--- src/rtl/packer_sched_pkg.sv ---
// Shared types for the round-robin packing scheduler.
// Holds the FSM state enum and the source-ID width helper.
package packer_sched_pkg;

  typedef enum logic [1:0] {
    IDLE,
    COLLECT,
    EMIT
  } sched_state_e;

  function automatic int src_w(input int n);
    return (n > 1) ? $clog2(n) : 1;
  endfunction

endpackage

--- src/rtl/packer_lane.sv ---
// Packing lane: FACTOR*IN_WIDTH register filled one slice per beat.
// A clear at frame start discards any previous frame contents.
module packer_lane #(
  parameter int FACTOR   = 3,
  parameter int IN_WIDTH = 8,
  localparam int CW      = $clog2(FACTOR)
) (
  input  logic                       clk,
  input  logic                       rstn,
  input  logic                       clr_i,
  input  logic                       load_i,
  input  logic [CW-1:0]              idx_i,
  input  logic [IN_WIDTH-1:0]        din_i,
  output logic [FACTOR*IN_WIDTH-1:0] lane_o
);

  logic [FACTOR*IN_WIDTH-1:0] lane_q;

  // Write the slice picked by the beat index, or clear for a new frame.
  always_ff @(posedge clk or negedge rstn) begin
    if (!rstn) begin
      lane_q <= '0;
    end else if (clr_i) begin
      lane_q <= '0;
    end else if (load_i) begin
      lane_q[int'(idx_i)*IN_WIDTH +: IN_WIDTH] <= din_i;
    end
  end

  assign lane_o = lane_q;

endmodule

--- src/rtl/packer_rr_sched.sv ---
// Round-robin scheduler sharing one packing lane between requesters.
// Optional stall abort: define PACKER_SCHED_TIMEOUT_EN.
module packer_rr_sched
  import packer_sched_pkg::*;
#(
  parameter int FACTOR   = 3,
  parameter int IN_WIDTH = 8,
  parameter int NUM_REQ  = 2,
  parameter int TIMEOUT  = 16,
  localparam int SW      = src_w(NUM_REQ),
  localparam int CW      = $clog2(FACTOR)
) (
  input  logic                             clk,
  input  logic                             rstn,
  input  logic [NUM_REQ-1:0]               req_valid,
  input  logic [NUM_REQ-1:0][IN_WIDTH-1:0] req_data,
  output logic [NUM_REQ-1:0]               req_ready,
  output logic                             out_valid,
  input  logic                             out_ready,
  output logic [FACTOR*IN_WIDTH-1:0]       out_data,
  output logic [SW-1:0]                    out_src,
  output logic                             err_timeout
);

  sched_state_e         state_q;
  logic [SW-1:0]        grant_q;
  logic [SW-1:0]        last_q;
  logic [CW-1:0]        beat_q;
  logic [NUM_REQ-1:0]   ready_q;
  logic                 ovalid_q;
  logic                 arb_hit;
  logic [SW-1:0]        arb_idx;
  logic [SW-1:0]        cand;
  logic                 accept;
  logic                 last_beat;
  logic                 tmo_hit;

  // Pick the first valid requester after the last one served.
  always_comb begin
    arb_hit = 1'b0;
    arb_idx = '0;
    cand    = '0;
    for (int i = 1; i <= NUM_REQ; i++) begin
      cand = SW'((int'(last_q) + i) % NUM_REQ);
      if (!arb_hit && req_valid[cand]) begin
        arb_hit = 1'b1;
        arb_idx = cand;
      end
    end
  end

  assign accept    = ready_q[grant_q] && req_valid[grant_q];
  assign last_beat = (beat_q == CW'(FACTOR - 1));

`ifdef PACKER_SCHED_TIMEOUT_EN
  localparam int TW = $clog2(TIMEOUT + 1);
  logic [TW-1:0] stall_q;
  logic          err_q;

  // Count consecutive beat-less cycles within a frame.
  always_ff @(posedge clk or negedge rstn) begin
    if (!rstn) begin
      stall_q <= '0;
    end else if (state_q == COLLECT && !accept && !tmo_hit) begin
      stall_q <= stall_q + 1'b1;
    end else begin
      stall_q <= '0;
    end
  end

  assign tmo_hit     = (state_q == COLLECT) && !accept &&
                       (stall_q == TW'(TIMEOUT - 1));
  assign err_timeout = err_q;
`else
  logic unused_cfg;
  assign unused_cfg  = ^TIMEOUT;
  assign tmo_hit     = 1'b0;
  assign err_timeout = 1'b0;
`endif

  // Frame FSM: arbitrate, collect FACTOR beats, hold the packed word.
  always_ff @(posedge clk or negedge rstn) begin
    if (!rstn) begin
      state_q  <= IDLE;
      grant_q  <= '0;
      last_q   <= SW'(NUM_REQ - 1);
      beat_q   <= '0;
      ready_q  <= '0;
      ovalid_q <= 1'b0;
`ifdef PACKER_SCHED_TIMEOUT_EN
      err_q    <= 1'b0;
`endif
    end else begin
`ifdef PACKER_SCHED_TIMEOUT_EN
      err_q <= 1'b0;
`endif
      unique case (state_q)
        IDLE: begin
          if (arb_hit) begin
            grant_q <= arb_idx;
            ready_q <= NUM_REQ'(1) << arb_idx;
            beat_q  <= '0;
            state_q <= COLLECT;
          end
        end
        COLLECT: begin
          if (accept) begin
            if (last_beat) begin
              ready_q  <= '0;
              ovalid_q <= 1'b1;
              beat_q   <= '0;
              state_q  <= EMIT;
            end else begin
              beat_q <= beat_q + 1'b1;
            end
          end else if (tmo_hit) begin
            ready_q <= '0;
            beat_q  <= '0;
            last_q  <= grant_q;
            state_q <= IDLE;
`ifdef PACKER_SCHED_TIMEOUT_EN
            err_q   <= 1'b1;
`endif
          end
        end
        EMIT: begin
          if (out_ready) begin
            ovalid_q <= 1'b0;
            last_q   <= grant_q;
            state_q  <= IDLE;
          end
        end
        default: state_q <= IDLE;
      endcase
    end
  end

  packer_lane #(
    .FACTOR  (FACTOR),
    .IN_WIDTH(IN_WIDTH)
  ) u_lane (
    .clk   (clk),
    .rstn  (rstn),
    .clr_i (state_q == IDLE && arb_hit),
    .load_i(accept),
    .idx_i (beat_q),
    .din_i (req_data[grant_q]),
    .lane_o(out_data)
  );

  assign req_ready = ready_q;
  assign out_valid = ovalid_q;
  assign out_src   = grant_q;

endmodule
--- config.mk ---
export PLATFORM = ihp-sg13g2
export DESIGN_NAME = packer_rr_sched
export DESIGN_NICKNAME = d
export VERILOG_FILES = /design/src/rtl/packer_sched_pkg.sv /design/src/rtl/packer_lane.sv /design/src/rtl/packer_rr_sched.sv
export SDC_FILE = /design/constraint.sdc
export NUM_CORES = 1
export LEC_CHECK = 0
export ABC_AREA = 0
export BUFFER_PORTS_ARGS = -buffer_cell sg13g2_buf_2
export CAP_MARGIN = 20
export CORE_ASPECT_RATIO = 1.25
export CORE_MARGIN = 18
export CORE_UTILIZATION = 52
export DETAILED_ROUTE_END_ITERATION = 8
export PLACE_DENSITY = 0.81
export SLEW_MARGIN = 20
export SYNTH_ARGS = -nofsm -noshare
export SYNTH_HDL_FRONTEND = slang
export SYNTH_SLANG_ARGS = --single-unit
export TNS_END_PERCENT = 10
--- constraint.sdc ---
create_clock -name clk -period 1.4 [get_ports clk]
set_clock_uncertainty 0.2 [all_clocks]
set_input_delay 0.07 -clock clk [delete_from_list [all_inputs] [get_ports clk]]
set_output_delay 0.07 -clock clk [all_outputs]
set_load 0.02 [all_outputs]
# Word-level counts from Yosys, hierarchy flattened
# Index checks and enable logic that the tools add are counted.
# Widths: inputs -> output; s select.
totals:
  regBits: 33
  latchBits: 0
  mem_bits_rw: 0
  rom_bits: 0
  input_bits: 21
  mem_count: 0
classes:
  add_sub_neg: 4
  mul: 0
  div: 0
  magnitude_cmp: 3
  n_eq_ne: 7
  n_shift: 3
  mux: 34
  n_bitwise: 0
  n_reduce_logical: 14
op_table:
  columns: ["operator", "count"]
  rows:
  - ["$mux 24", 2]
  - ["$neg 5->33", 1]
  - ["$shift 8x33->24 const A", 1]
  - ["$shiftx 8x33->24", 1]
  - ["$bwmux 24", 1]
  - ["$mux 2", 10]
  - ["$mux 8", 2]
  - ["$mux 1", 15]
  - ["$reduce_and 4->1", 3]
  - ["$ne 2x2->1 const B", 4]
  - ["$pmux 2 s2", 2]
  - ["$lt 1x2->1 const B", 3]
  - ["$pmux 2 s3", 1]
  - ["$reduce_bool 2->1", 3]
  - ["$eq 2x2->1 const B", 2]
  - ["$reduce_and 2->1", 2]
  - ["$logic_and 1x1->1", 3]
  - ["$reduce_and 3->1", 1]
  - ["$add 1x1->1 const B", 2]
  - ["$add 2x1->2 const B", 1]
  - ["$eq 2x1->1 const B", 1]
  - ["$logic_not 2->1", 1]
  - ["$pmux 1 s2", 1]
  - ["$shl 1x1->2 const A", 1]
  - ["$logic_not 1->1", 1]

# Depth between registers and ports, before layout
# Gate-level depths: netlist of run 1.
logic_depth:
  depth_word: 10
  depth_mapped: 5
  ltp_nobuf: 4

# By module
# A second synthesis of run 1 with hierarchy kept.
hier_totals:
  hier_cells: 148
  hier_area_um2: 2950.2
modules_own_cells:
  columns: ["mod", "instances", "cells_each", "area_per_inst_um2", "seq_area_each_um2"]
  rows:
  - ["packer_lane", 1, 90, 1999.5, 1175.7]
  - ["packer_rr_sched", 1, 58, 950.7, 440.9]

# Worst setup path before layout of run 1
# OpenSTA, ideal clock, no wires.
synth_path:
  path_kind: "flip-flop to flip-flop"
  start: "register grant_q (netlist: out_src)"
  end: "register u_lane.lane_q[0] (netlist: u_lane.lane_o[0])"
  setup_ns: 0.117
  t_arrival_ns: 0.810
  slack_ns: 0.273
  path_stages_with_launch: 6
  path_buffers: 1
  path_cell_list: "dfrbpq_1 nand3b_1 buf_4 nand2_2 a21oi_2 a21o_1"
synth_via:
  elab_chain_cells: 6
  elab_cells_between_ends: 12
synth_rtl:
  columns: ["element", "line_no", "rtl"]
  rows:
  - ["start: declaration", "packer_rr_sched.sv:26", "logic [SW-1:0] grant_q;"]
  - ["start signal: assignment", "packer_rr_sched.sv:100", "grant_q <= arb_idx;"]
  - ["$mux 8 (not written as such) (2 in series)", "packer_rr_sched.sv:147", ".din_i (req_data[grant_q]),"]
  - ["$shiftx 8x33->24", "packer_lane.sv:26", "lane_q[int'(idx_i)*IN_WIDTH +: IN_WIDTH] <= din_i;"]
  - ["$bwmux 24", "packer_lane.sv:26", null]
  - ["$mux 24", "packer_lane.sv:25", "end else if (load_i) begin"]
  - ["$mux 24", "packer_lane.sv:23", "end else if (clr_i) begin"]
  - ["end signal: indexed assignment", "packer_lane.sv:26", null]
  - ["end: declaration", "packer_lane.sv:17", "logic [FACTOR*IN_WIDTH-1:0] lane_q;"]
# Parallel ways exist; a longest one is shown, timed or not. The select of a mux whose other input is x is not followed.
# A chain may end at the register's enable or synchronous reset.

# Worst setup path in the final report of run 1
layout_path:
  start: "input port req_valid[0]"
  end: "register u_lane.lane_q[4] (netlist: u_lane.lane_o[4])"
layout_via:
  elab_chain_cells: 8
  elab_cells_between_ends: 14
layout_rtl:
  columns: ["element", "line_no", "rtl"]
  rows:
  - ["start: declaration", "packer_rr_sched.sv:15", "input logic [NUM_REQ-1:0] req_valid,"]
  - ["$mux 1 (not written as such) (2 in series)", "packer_rr_sched.sv:45", "if (!arb_hit && req_valid[cand]) begin"]
  - ["$mux 1", "packer_rr_sched.sv:45", null]
  - ["$logic_not 1->1", "packer_rr_sched.sv:45", null]
  - ["$logic_and 1x1->1", "packer_rr_sched.sv:45", null]
  - ["$mux 1", "packer_rr_sched.sv:45", null]
  - ["$logic_and 1x1->1", "packer_rr_sched.sv:144", ".clr_i (state_q == IDLE && arb_hit),"]
  - ["$mux 24 / $reduce_bool 2->1 (equally long branches)", null, null]
# Parallel ways exist; a longest one is shown, timed or not. The select of a mux whose other input is x is not followed.

==> results of run 1 <==
-- worst max-delay path: stages --
cell	delay [ns]
dlygate4sd3_1	0.35
buf_2	0.09
nand3b_1	0.10
buf_1	0.14
o21ai_1	0.23
nor2b_1	0.16
a21o_1	0.09
-- stage by stage --
stage	total power [mW]	util, %	hold slack, ns	std cells
after floorplan	2.68	-	-0.0490	163
after global placement	2.93	60.0	0.0224	215
after detailed placement	2.97	60.0	0.0451	215
after CTS	3.47	64.6	0.0103	236
after global routing	3.62	64.6	0.0278	236
final	3.44	64.6	0.0249	236
-- report_power, final --
group          internal, mW  total [mW]  switching, mW
Sequential             1.75        1.88          0.130
Combinational         0.471        1.08          0.609
Clock                 0.250       0.483          0.233
Total                  2.47        3.44          0.972
-- how the worst max path moves through the flow --
stage	from	cells after the start	slack, ns	end
after global placement	state_q[0]$_DFFE_PN0P_	4	0.17	u_lane.lane_o[16]$_DFFE_PN0P_
after detailed placement	state_q[0]$_DFFE_PN0P_	4	0.16	u_lane.lane_o[16]$_DFFE_PN0P_
final	req_valid[0]	7	0.08	u_lane.lane_o[4]$_DFFE_PN0P_
after global routing	req_valid[1]	7	0.007	u_lane.lane_o[2]$_DFFE_PN0P_
after CTS	req_valid[1]	7	0.09	u_lane.lane_o[2]$_DFFE_PN0P_
after floorplan	out_src$_DFFE_PN0P_	5	0.27	u_lane.lane_o[0]$_DFFE_PN0P_
-- per-layer routing --
metal   part of all wire [%]  wire, um  global-route usage (%)  vias up
Metal3                    34      2030                    8.08       44
Metal4                   4.0       237                       0        0
Metal2                    62      3650                    22.0      608
Metal5                     0         0                       0        -
Metal1                     -         -                       -      715
-- kinds of logic after synthesis --
| family | share of synthesized area, % |
|---|---|
| muxes | 0.614 |
| other | 0.246 |
| and+or+nand+nor | 18.6 |
| buffers and inverters | 7.00 |
| AOI/OAI and AO/OA | 18.8 |
| DFF | 54.7 |
-- cell type report --
type / count / share of cell area, %
tie: 1 / 0.203
clock inverter: 7 / 1.06
timing repair buffer: 65 / 16.9
sequential: 33 / 45.1
inverter: 11 / 1.67
multi-input combinational: 110 / 31.4
clock buffer: 9 / 3.65
-- state kept, by name (all words and copies together) (netlist names) --
name / flops
beat_q: 2
out_src: 1
req_ready: 2
last_q: 1
u_lane.lane_o: 24
state_q: 2
out_valid: 1
-- placed cells by master (no fill, tap or decap), types with 4 or more instances in the layout --
cell type      synthesis  routed
a21o_1                24      24
a21oi_2                4       4
buf_1                  2      11
buf_2                  0      49
buf_4                  1       9
dfrbpq_1              33      33
dlygate4sd3_1          0       5
inv_1                 11      18
nand2_1                8       8
nand2b_1               5       5
nand4_1                8       8
nor2b_1               26      26
o21ai_1               18      18
==> out/summary.txt, run 1 <==
Run status: completed
Top-area cell type share of the netlist area: 54.7%
Min-delay worst type: in2reg
Post-route design area: 0.00358 mm2
Die ar.: 0.0124 mm2
Vias: 1367
Synth Area per Inst: 18.1 um2
Relative slew slack: 86.6%
H-tree levels: 3
# rows: 22
Seq cells post-synth: 33
Unrepaired setup endpoints after global routing: no
Fin. max-slew vios: 0
Most common flop cell mapped by yosys: dfrbpq_1
Final hold vios: 0
Crit-path max FO: 6
Fillers: 283
Vert. Die Dim: 120 um
Vias in the first global route: 1335
Placer Congestion: 0.476
Worst path required time: 1.31 ns
Synth warn: 1
Reg-to-reg endpoint: u_lane.lane_o[4]$_DFFE_PN0P_
Worst-path clk slew: 0.04 ns
Leak: 145 nW
Most frequent cells after synthesis: dfrbpq_1 (33), nor2b_1 (26), a21o_1 (24), o21ai_1 (18), inv_1 (11)
IO Port Bufs: 48
Hold Path Depth: 5
Starting Density: 53.2%
Post-CTS Hold Fix Bufs: 5
Register area: 0.00162 mm2
Wire per inst: 25.1 um
Post-layout min period: 1.32 ns
Initial antenna violation count: 0
Multi-input logic area: 0.00112 mm2
Post-synthesis net count: 184
Startpoint Class: input port
Post-DP HPWL: 4770 um
Residual DRC: 0
Cells after Synth: 163
Core area: 0.00555 mm2
Pwr dens: 961 mW/mm2
Synth area leader: dfrbpq_1
Worst hold path endpoint: u_lane.lane_o[21]$_DFFE_PN0P_
Largest net degree at the start of global routing: 9
Place WS: 0.156 ns
Critical Path End Type: flip-flop
Pins over their fanout limit: 0
Initial DRC count: 105
Cts bufs inserted: 9
Origin of the critical flop-to-flop path: out_src$_DFFE_PN0P_
Via density per instance: 5.79
Most common cell in the synthesized netlist: dfrbpq_1
Fin worst setup slack: 0.0846 ns
DR pass1 iterations: 4
Area delta synth->final: 21.3%
Resized cells post-CTS: 0
CTS Buffer Depth: 2
Die X: 103 um
Post-CTS setup buffers: 0
IO Count: 50
Netlist cell types: 23
Ant. Diodes: 0
Post-Synthesis Cell Area: 0.00295 mm2
Peak supply drop: 5.29 mV
Crit path DAT: 1.22 ns
Clock Latency Late Sink: 0.22 ns
GRT overflow: 0
TritonCTS clock tree: built
Max-Cap Viols: 0
R2R cell count: 5
Hold Startpoint: req_data[13]
Clk sinks: 33
R2R setup slack: 0.14 ns
Clock root buffer master: buf_4
N_taps: 0
Fin nets: 252
Max Fclk: 0.760 GHz
Final setup viols: 0
Crit Path Class: in2reg
Largest cells by area after synthesis: dfrbpq_1 (55%), a21o_1 (10%), nor2b_1 (8.0%)
Gr usage total: 6.98%
Sequential element share of the synthesized area: 54.7%
DRT antenna net count: 0
Setup TNS: 0 ns
Tcrit/Tclk final: 94.0%
Worst slew pin tran: 0.337 ns
Share of layout cells above drive strength 1: 28.0%
Final wirelength: 5920 um
Area after DPL: 0.00333 mm2
First-pass GRT wire length: 9050 um
Power figures use the tool's default switching activity.
==> run 2: changes to the inputs <==
==> constraint.sdc (replaced) <==
create_clock -name clk -period 1.4 [get_ports clk]
set_clock_uncertainty 0.2 [all_clocks]
set_input_delay 0.28 -clock clk [delete_from_list [all_inputs] [get_ports clk]]
set_output_delay 0.28 -clock clk [all_outputs]
set_load 0.02 [all_outputs]
==> out/summary.txt, run 2 (same netlist as run 1, synthesis figures left out) <==
Run status: completed
Final wirelength: 5940 um (+0.27%)
Critical Path Most Common Cell: buf_1
Area after DPL: 0.00335 mm2 (+0.49%)
H-tree levels: 3 (unchanged)
N_taps: 0 (unchanged)
Initial antenna violation count: 0 (unchanged)
Crit Path Class: reg2reg
Vias: 1348 (-1.4%)
Worst-path clk slew: 0.04 ns (about the same)
Crit path DAT: 1.19 ns (-0.03 ns)
# rows: 22 (unchanged)
Min-delay worst type: in2reg
GRT overflow: 0 (unchanged)
Metal3 wire length: 2070 um (+1.7%)
Relative slew slack: 90.3% (+3.7 points)
Critical path's slowest cell: dfrbpq_1
First-pass GRT wire length: 9130 um (+0.87%)
Clock root buffer master: buf_4
Die ar.: 0.0124 mm2 (unchanged)
Placer Congestion: 0.479 (+0.65%)
Leak: 140 nW (-3.4%)
Final hold vios: 0 (unchanged)
Die X: 103 um (unchanged)
Pwr dens: 978 mW/mm2 (+1.8%)
Setup TNS: 0 ns (unchanged)
Critical Path End Type: flip-flop
Cts bufs inserted: 9 (unchanged)
DRT antenna net count: 0 (unchanged)
Tcrit/Tclk final: 91.5% (-2.5 points)
CP Buf/Inv Count: 2 (-1)
Wire per inst: 25.4 um (+1.1%)
Crit-path max FO: 8 (+2)
Worst path required time: 1.31 ns (about the same)
Pins over their fanout limit: 0 (unchanged)
Cell Chain, Critical Path: buf_1, buf_1, nand4_1, o21ai_1, nor2b_1, a21o_1
CP peak stage delay: 0.21 ns (-0.14 ns)
Max-Cap Viols: 0 (unchanged)
TritonCTS clock tree: built
Ant. Diodes: 0 (unchanged)
Resized cells post-CTS: 0 (unchanged)
DR pass1 iterations: 4 (unchanged)
Fin nets: 250 (-0.79%)
Startpoint Class: flip-flop
Clk sinks: 33 (unchanged)
Most frequent cells in the layout: buf_2 (50), dfrbpq_1 (33), nor2b_1 (26), a21o_1 (24)
Unrepaired setup endpoints after global routing: no
Largest delay share family, worst path: buffers and inverters
Worst slew pin tran: 0.243 ns (-0.0935 ns)
Commonest non-fill, non-tap cell in the layout: buf_2
IO Port Bufs: 48 (unchanged)
Core area: 0.00555 mm2 (unchanged)
Share of layout cells above drive strength 1: 29.1% (+1.1 points)
Residual DRC: 0 (unchanged)
Starting Density: 53.2% (unchanged)
Max Fclk: 0.781 GHz (+2.7%)
Initial DRC count: 100 (-4.8%)
Clock Latency Late Sink: 0.23 ns (about the same)
Area delta synth->final: 19.5%
Largest net degree at the start of global routing: 9 (unchanged)
Vias in the first global route: 1368 (+2.5%)
Number of flip-flops in the largest register: 24 (unchanged)
Final setup viols: 0 (unchanged)
CTS Buffer Depth: 2 (unchanged)
IO Count: 50 (unchanged)
Fin. max-slew vios: 0 (unchanged)
Wl on Metal2: 3740 um (+2.2%)
Post-route design area: 0.00353 mm2 (-1.4%)
Via density per instance: 5.76 (-0.55%)
Post-DP HPWL: 4690 um (-1.7%)
Post-layout min period: 1.28 ns (-0.0348 ns)
Gr usage total: 6.98% (unchanged)
Peak supply drop: 5.17 mV (-2.3%)
Metal4 WL: 135 um (-43%)
Vert. Die Dim: 120 um (unchanged)
run 2: cell types whose count changed in the layout (fill, tap and decap cells not counted):
cell           change
dlygate4sd3_1      -5
buf_1              +1
buf_2              +1
buf_4              +1
run 2: timing repair:
action | CTS | global route
hold buffers | 0 | 0
endpoints found under the setup margin | 0 | 2
setup buffers | 0 | 1
run 2: through the flow:
stage | hold slack [ns] | utilization, % | std cells | total power [mW] | setup WS, ns
6_report | 0.0181 | 63.6 | 234 | 3.45 | 0.119
5_1_grt | 0.00467 | 63.6 | 234 | 3.63 | 0.0313
4_1_cts | 0.0116 | 63.4 | 233 | 3.47 | 0.0847
3_5_place_dp | 0.101 | 60.3 | 217 | 2.98 | 0.0470
3_3_place_gp | 0.0886 | 60.3 | 217 | 2.94 | 0.0505
2_1_floorplan | 0.0988 | - | 163 | 2.68 | 0.273
run 2: metal layers:
layer / GRT usage (%) / vias to the layer above / share of wire, %
Metal5: 0 / - / 0
Metal4: 0 / 0 / 2.3
Metal3: 8.55 / 27 / 35
Metal2: 21.3 / 609 / 63
Metal1: - / 712 / -
run 2: power breakdown:
part           total (mW)  switching [mW]  internal [mW]
clock               0.479           0.229          0.250
sequential           1.88           0.137           1.75
combinational        1.09           0.610          0.480
run 2: worst register-to-register path: cells and delay by family (launching register included):
kind            cells  stage delay (ns)
flops               1             0.21
simple gates        2             0.28
compound gates      2             0.21
buf+inv             2             0.28
run 2: worst paths after layout:
kind                                              start                            end  slack, ns  cells after the start
setup / recovery                    out_src$_DFFE_PN0P_  u_lane.lane_o[21]$_DFFE_PN0P_       0.12                      6
setup reg to reg                    out_src$_DFFE_PN0P_  u_lane.lane_o[21]$_DFFE_PN0P_       0.12                      6
max in group asynchronous                          rstn   u_lane.lane_o[7]$_DFFE_PN0P_       0.60                      2
hold reg to reg            u_lane.lane_o[3]$_DFFE_PN0P_   u_lane.lane_o[3]$_DFFE_PN0P_       0.11                      1
hold / removal                                out_ready         state_q[1]$_DFFE_PN0P_       0.02                      2
min in group asynchronous                          rstn          beat_q[1]$_DFFE_PN0P_       0.08                      1
run 2: layout make-up:
cell class	instances	area, um2
repair buffers	63	555
multi-input cells	110	1120
clock inverters	7	38.1
inverters	11	59.9
flip-flops and latches	33	1620
tie cells	1	7.26
fillers	321	2020
clock buffers	9	131
==> run 3: changes to the inputs <==
Settings changed: BUFFER_PORTS_ARGS -buffer_cell sg13g2_buf_2 to -buffer_cell sg13g2_buf_4, GPL_TIMING_DRIVEN from default to 0.
==> out/summary.txt, run 3 (same netlist as run 1, synthesis figures left out) <==
Run status: completed
Crit path DAT: 1.20 ns (about the same)
Initial DRC count: 102 (+2.0%)
Critical Path End Type: flip-flop
Crit Path Class: reg2reg
Residual DRC: 0 (unchanged)
Vias: 1372 (+1.8%)
Final setup viols: 0 (unchanged)
Clock Latency Late Sink: 0.22 ns (about the same)
Die X: 103 um (unchanged)
Crit-path max FO: 8 (unchanged)
Worst-path clk slew: 0.04 ns (about the same)
Cts bufs inserted: 9 (unchanged)
Peak supply drop: 8.77 mV (+70%)
Relative slew slack: 90.3% (about the same)
IO Port Bufs: 48 (unchanged)
Fin. max-slew vios: 0 (unchanged)
Number of flip-flops in the largest register: 24 (unchanged)
Post-layout min period: 1.30 ns (+0.0217 ns)
H-tree levels: 3 (unchanged)
Clock root buffer master: buf_4
Commonest non-fill, non-tap cell in the layout: buf_4
Worst path required time: 1.30 ns (about the same)
Die ar.: 0.0124 mm2 (unchanged)
Gr usage total: 7.36% (+0.38 points)
Wire per inst: 26.1 um (+2.7%)
Pwr dens: 953 mW/mm2 (-2.6%)
Fillers: 269 (-16%)
IO Count: 50 (unchanged)
Max Fclk: 0.768 GHz (-1.7%)
Fin worst setup slack: 0.0977 ns (-0.0217 ns)
Worst Setup SP: out_src$_DFFE_PN0P_
Area delta synth->final: 32.7%
CTS Buffer Depth: 2 (unchanged)
Post-CTS Hold Fix Bufs: 0 (unchanged)
Placer Congestion: 0.478 (-0.21%)
N_taps: 0 (unchanged)
Pwr Total: 3.74 mW (+8.2%)
Clk sinks: 33 (unchanged)
Core area: 0.00555 mm2 (unchanged)
Post-DP HPWL: 5050 um (+7.6%)
Vert. Die Dim: 120 um (unchanged)
Pins over their fanout limit: 0 (unchanged)
Origin of the critical flop-to-flop path: out_src$_DFFE_PN0P_
Leak: 131 nW (-6.1%)
# rows: 22 (unchanged)
Worst slew pin tran: 0.243 ns (-0.000750 ns)
Most frequent cells in the layout: buf_4 (58), dfrbpq_1 (31), nor2b_1 (25), a21o_1 (24)
Final hold vios: 0 (unchanged)
Largest net degree at the start of global routing: 9 (unchanged)
GRT overflow: 0 (unchanged)
Via density per instance: 5.74 (-0.35%)
Share of layout cells above drive strength 1: 32.6% (+3.6 points)
Max-Cap Viols: 0 (unchanged)
Place WS: -0.138 ns (-0.185 ns)
Ant. Diodes: 0 (unchanged)
Unrepaired setup endpoints after global routing: no
Multi-input logic area: 0.00113 mm2 (+0.32%)
DRT antenna net count: 0 (unchanged)
DR pass1 iterations: 4 (unchanged)
Register area: 0.00162 mm2 (+0.22%)
Final wirelength: 6230 um (+4.9%)
Initial antenna violation count: 0 (unchanged)
Starting Density: 53.2% (unchanged)
Fin nets: 255 (+2.0%)
Tcrit/Tclk final: 93.0% (+1.5 points)
First-pass GRT wire length: 9480 um (+3.8%)
Vias in the first global route: 1383 (+1.1%)
Startpoint Class: flip-flop
Min-delay worst type: in2reg
TritonCTS clock tree: built
Hold Startpoint: out_ready
==> run 3: cell count changes in the layout (fill, tap and decap cells not counted), sizes merged <==
cell	delta
buf	+5
==> run 3: layer usage <==
layer   vias up  wire length [um]  global-route usage (%)
Metal1      724                 -                       -
Metal2      609              3730                    22.2
Metal3       39              2230                    9.22
Metal4        0               275                       0
Metal5        -                 0                       0
==> run 3: cell type report <==
class,count,share of cell area [%]
clock inverter,7,0.972
inverter,11,1.53
clock buffer,9,3.33
buffer,8,3.75
timing repair buffer,60,20.2
multi-input combinational,110,28.7
tie,1,0.185
sequential,33,41.3
==> run 3: repair_timing <==
item,CTS,global route
resized for setup,1,5
setup buffers,1,1
hold endpoints to repair,0,0
gates cloned,0,0
setup endpoints to repair,6,28
pin swaps,1,2
==> run 3: path summary, 6_finish.rpt <==
| check | depth (start not counted) | to | slack, ns |
|---|---|---|---|
| worst max register to register | 6 | u_lane.lane_o[22]$_DFFE_PN0P_ | 0.1 |
| worst min-delay path | 2 | state_q[1]$_DFFE_PN0P_ | 0.03 |
| min in group asynchronous | 3 | u_lane.lane_o[14]$_DFFE_PN0P_ | 0.35 |
| max in group asynchronous | 3 | u_lane.lane_o[17]$_DFFE_PN0P_ | 0.50 |
| worst min register to register | 1 | u_lane.lane_o[11]$_DFFE_PN0P_ | 0.11 |
| worst max-delay path | 6 | u_lane.lane_o[22]$_DFFE_PN0P_ | 0.1 |
==> run 3: where the power goes <==
| group | switching [mW] | internal (mW) | total [mW] |
|---|---|---|---|
| logic | 0.642 | 0.716 | 1.36 |
| clock network | 0.236 | 0.250 | 0.486 |
| registers | 0.139 | 1.75 | 1.89 |
==> run 3: per-stage QoR <==
stage | setup TNS [ns] | area, um2 | cells | util (%) | hold WS (ns)
floorplan | 0 | 2950 | 163 | - | 0.0988
global placement | 0 | 3650 | 211 | 65.8 | 0.0952
detailed placement | -2.01 | 3720 | 221 | 67.1 | 0.105
CTS | 0 | 3900 | 238 | 70.3 | 0.0240
global route | 0 | 3920 | 239 | 70.7 | 0.0204
finish | 0 | 3920 | 239 | 70.7 | 0.0280
==> run 3: critical path: stages (launching register included) <==
cell and delay [ns]:
dfrbpq_2 0.20, nand3b_1 0.12, buf_4 0.11, buf_2 0.12
o21ai_1 0.19, nor2b_1 0.15, a21o_1 0.08
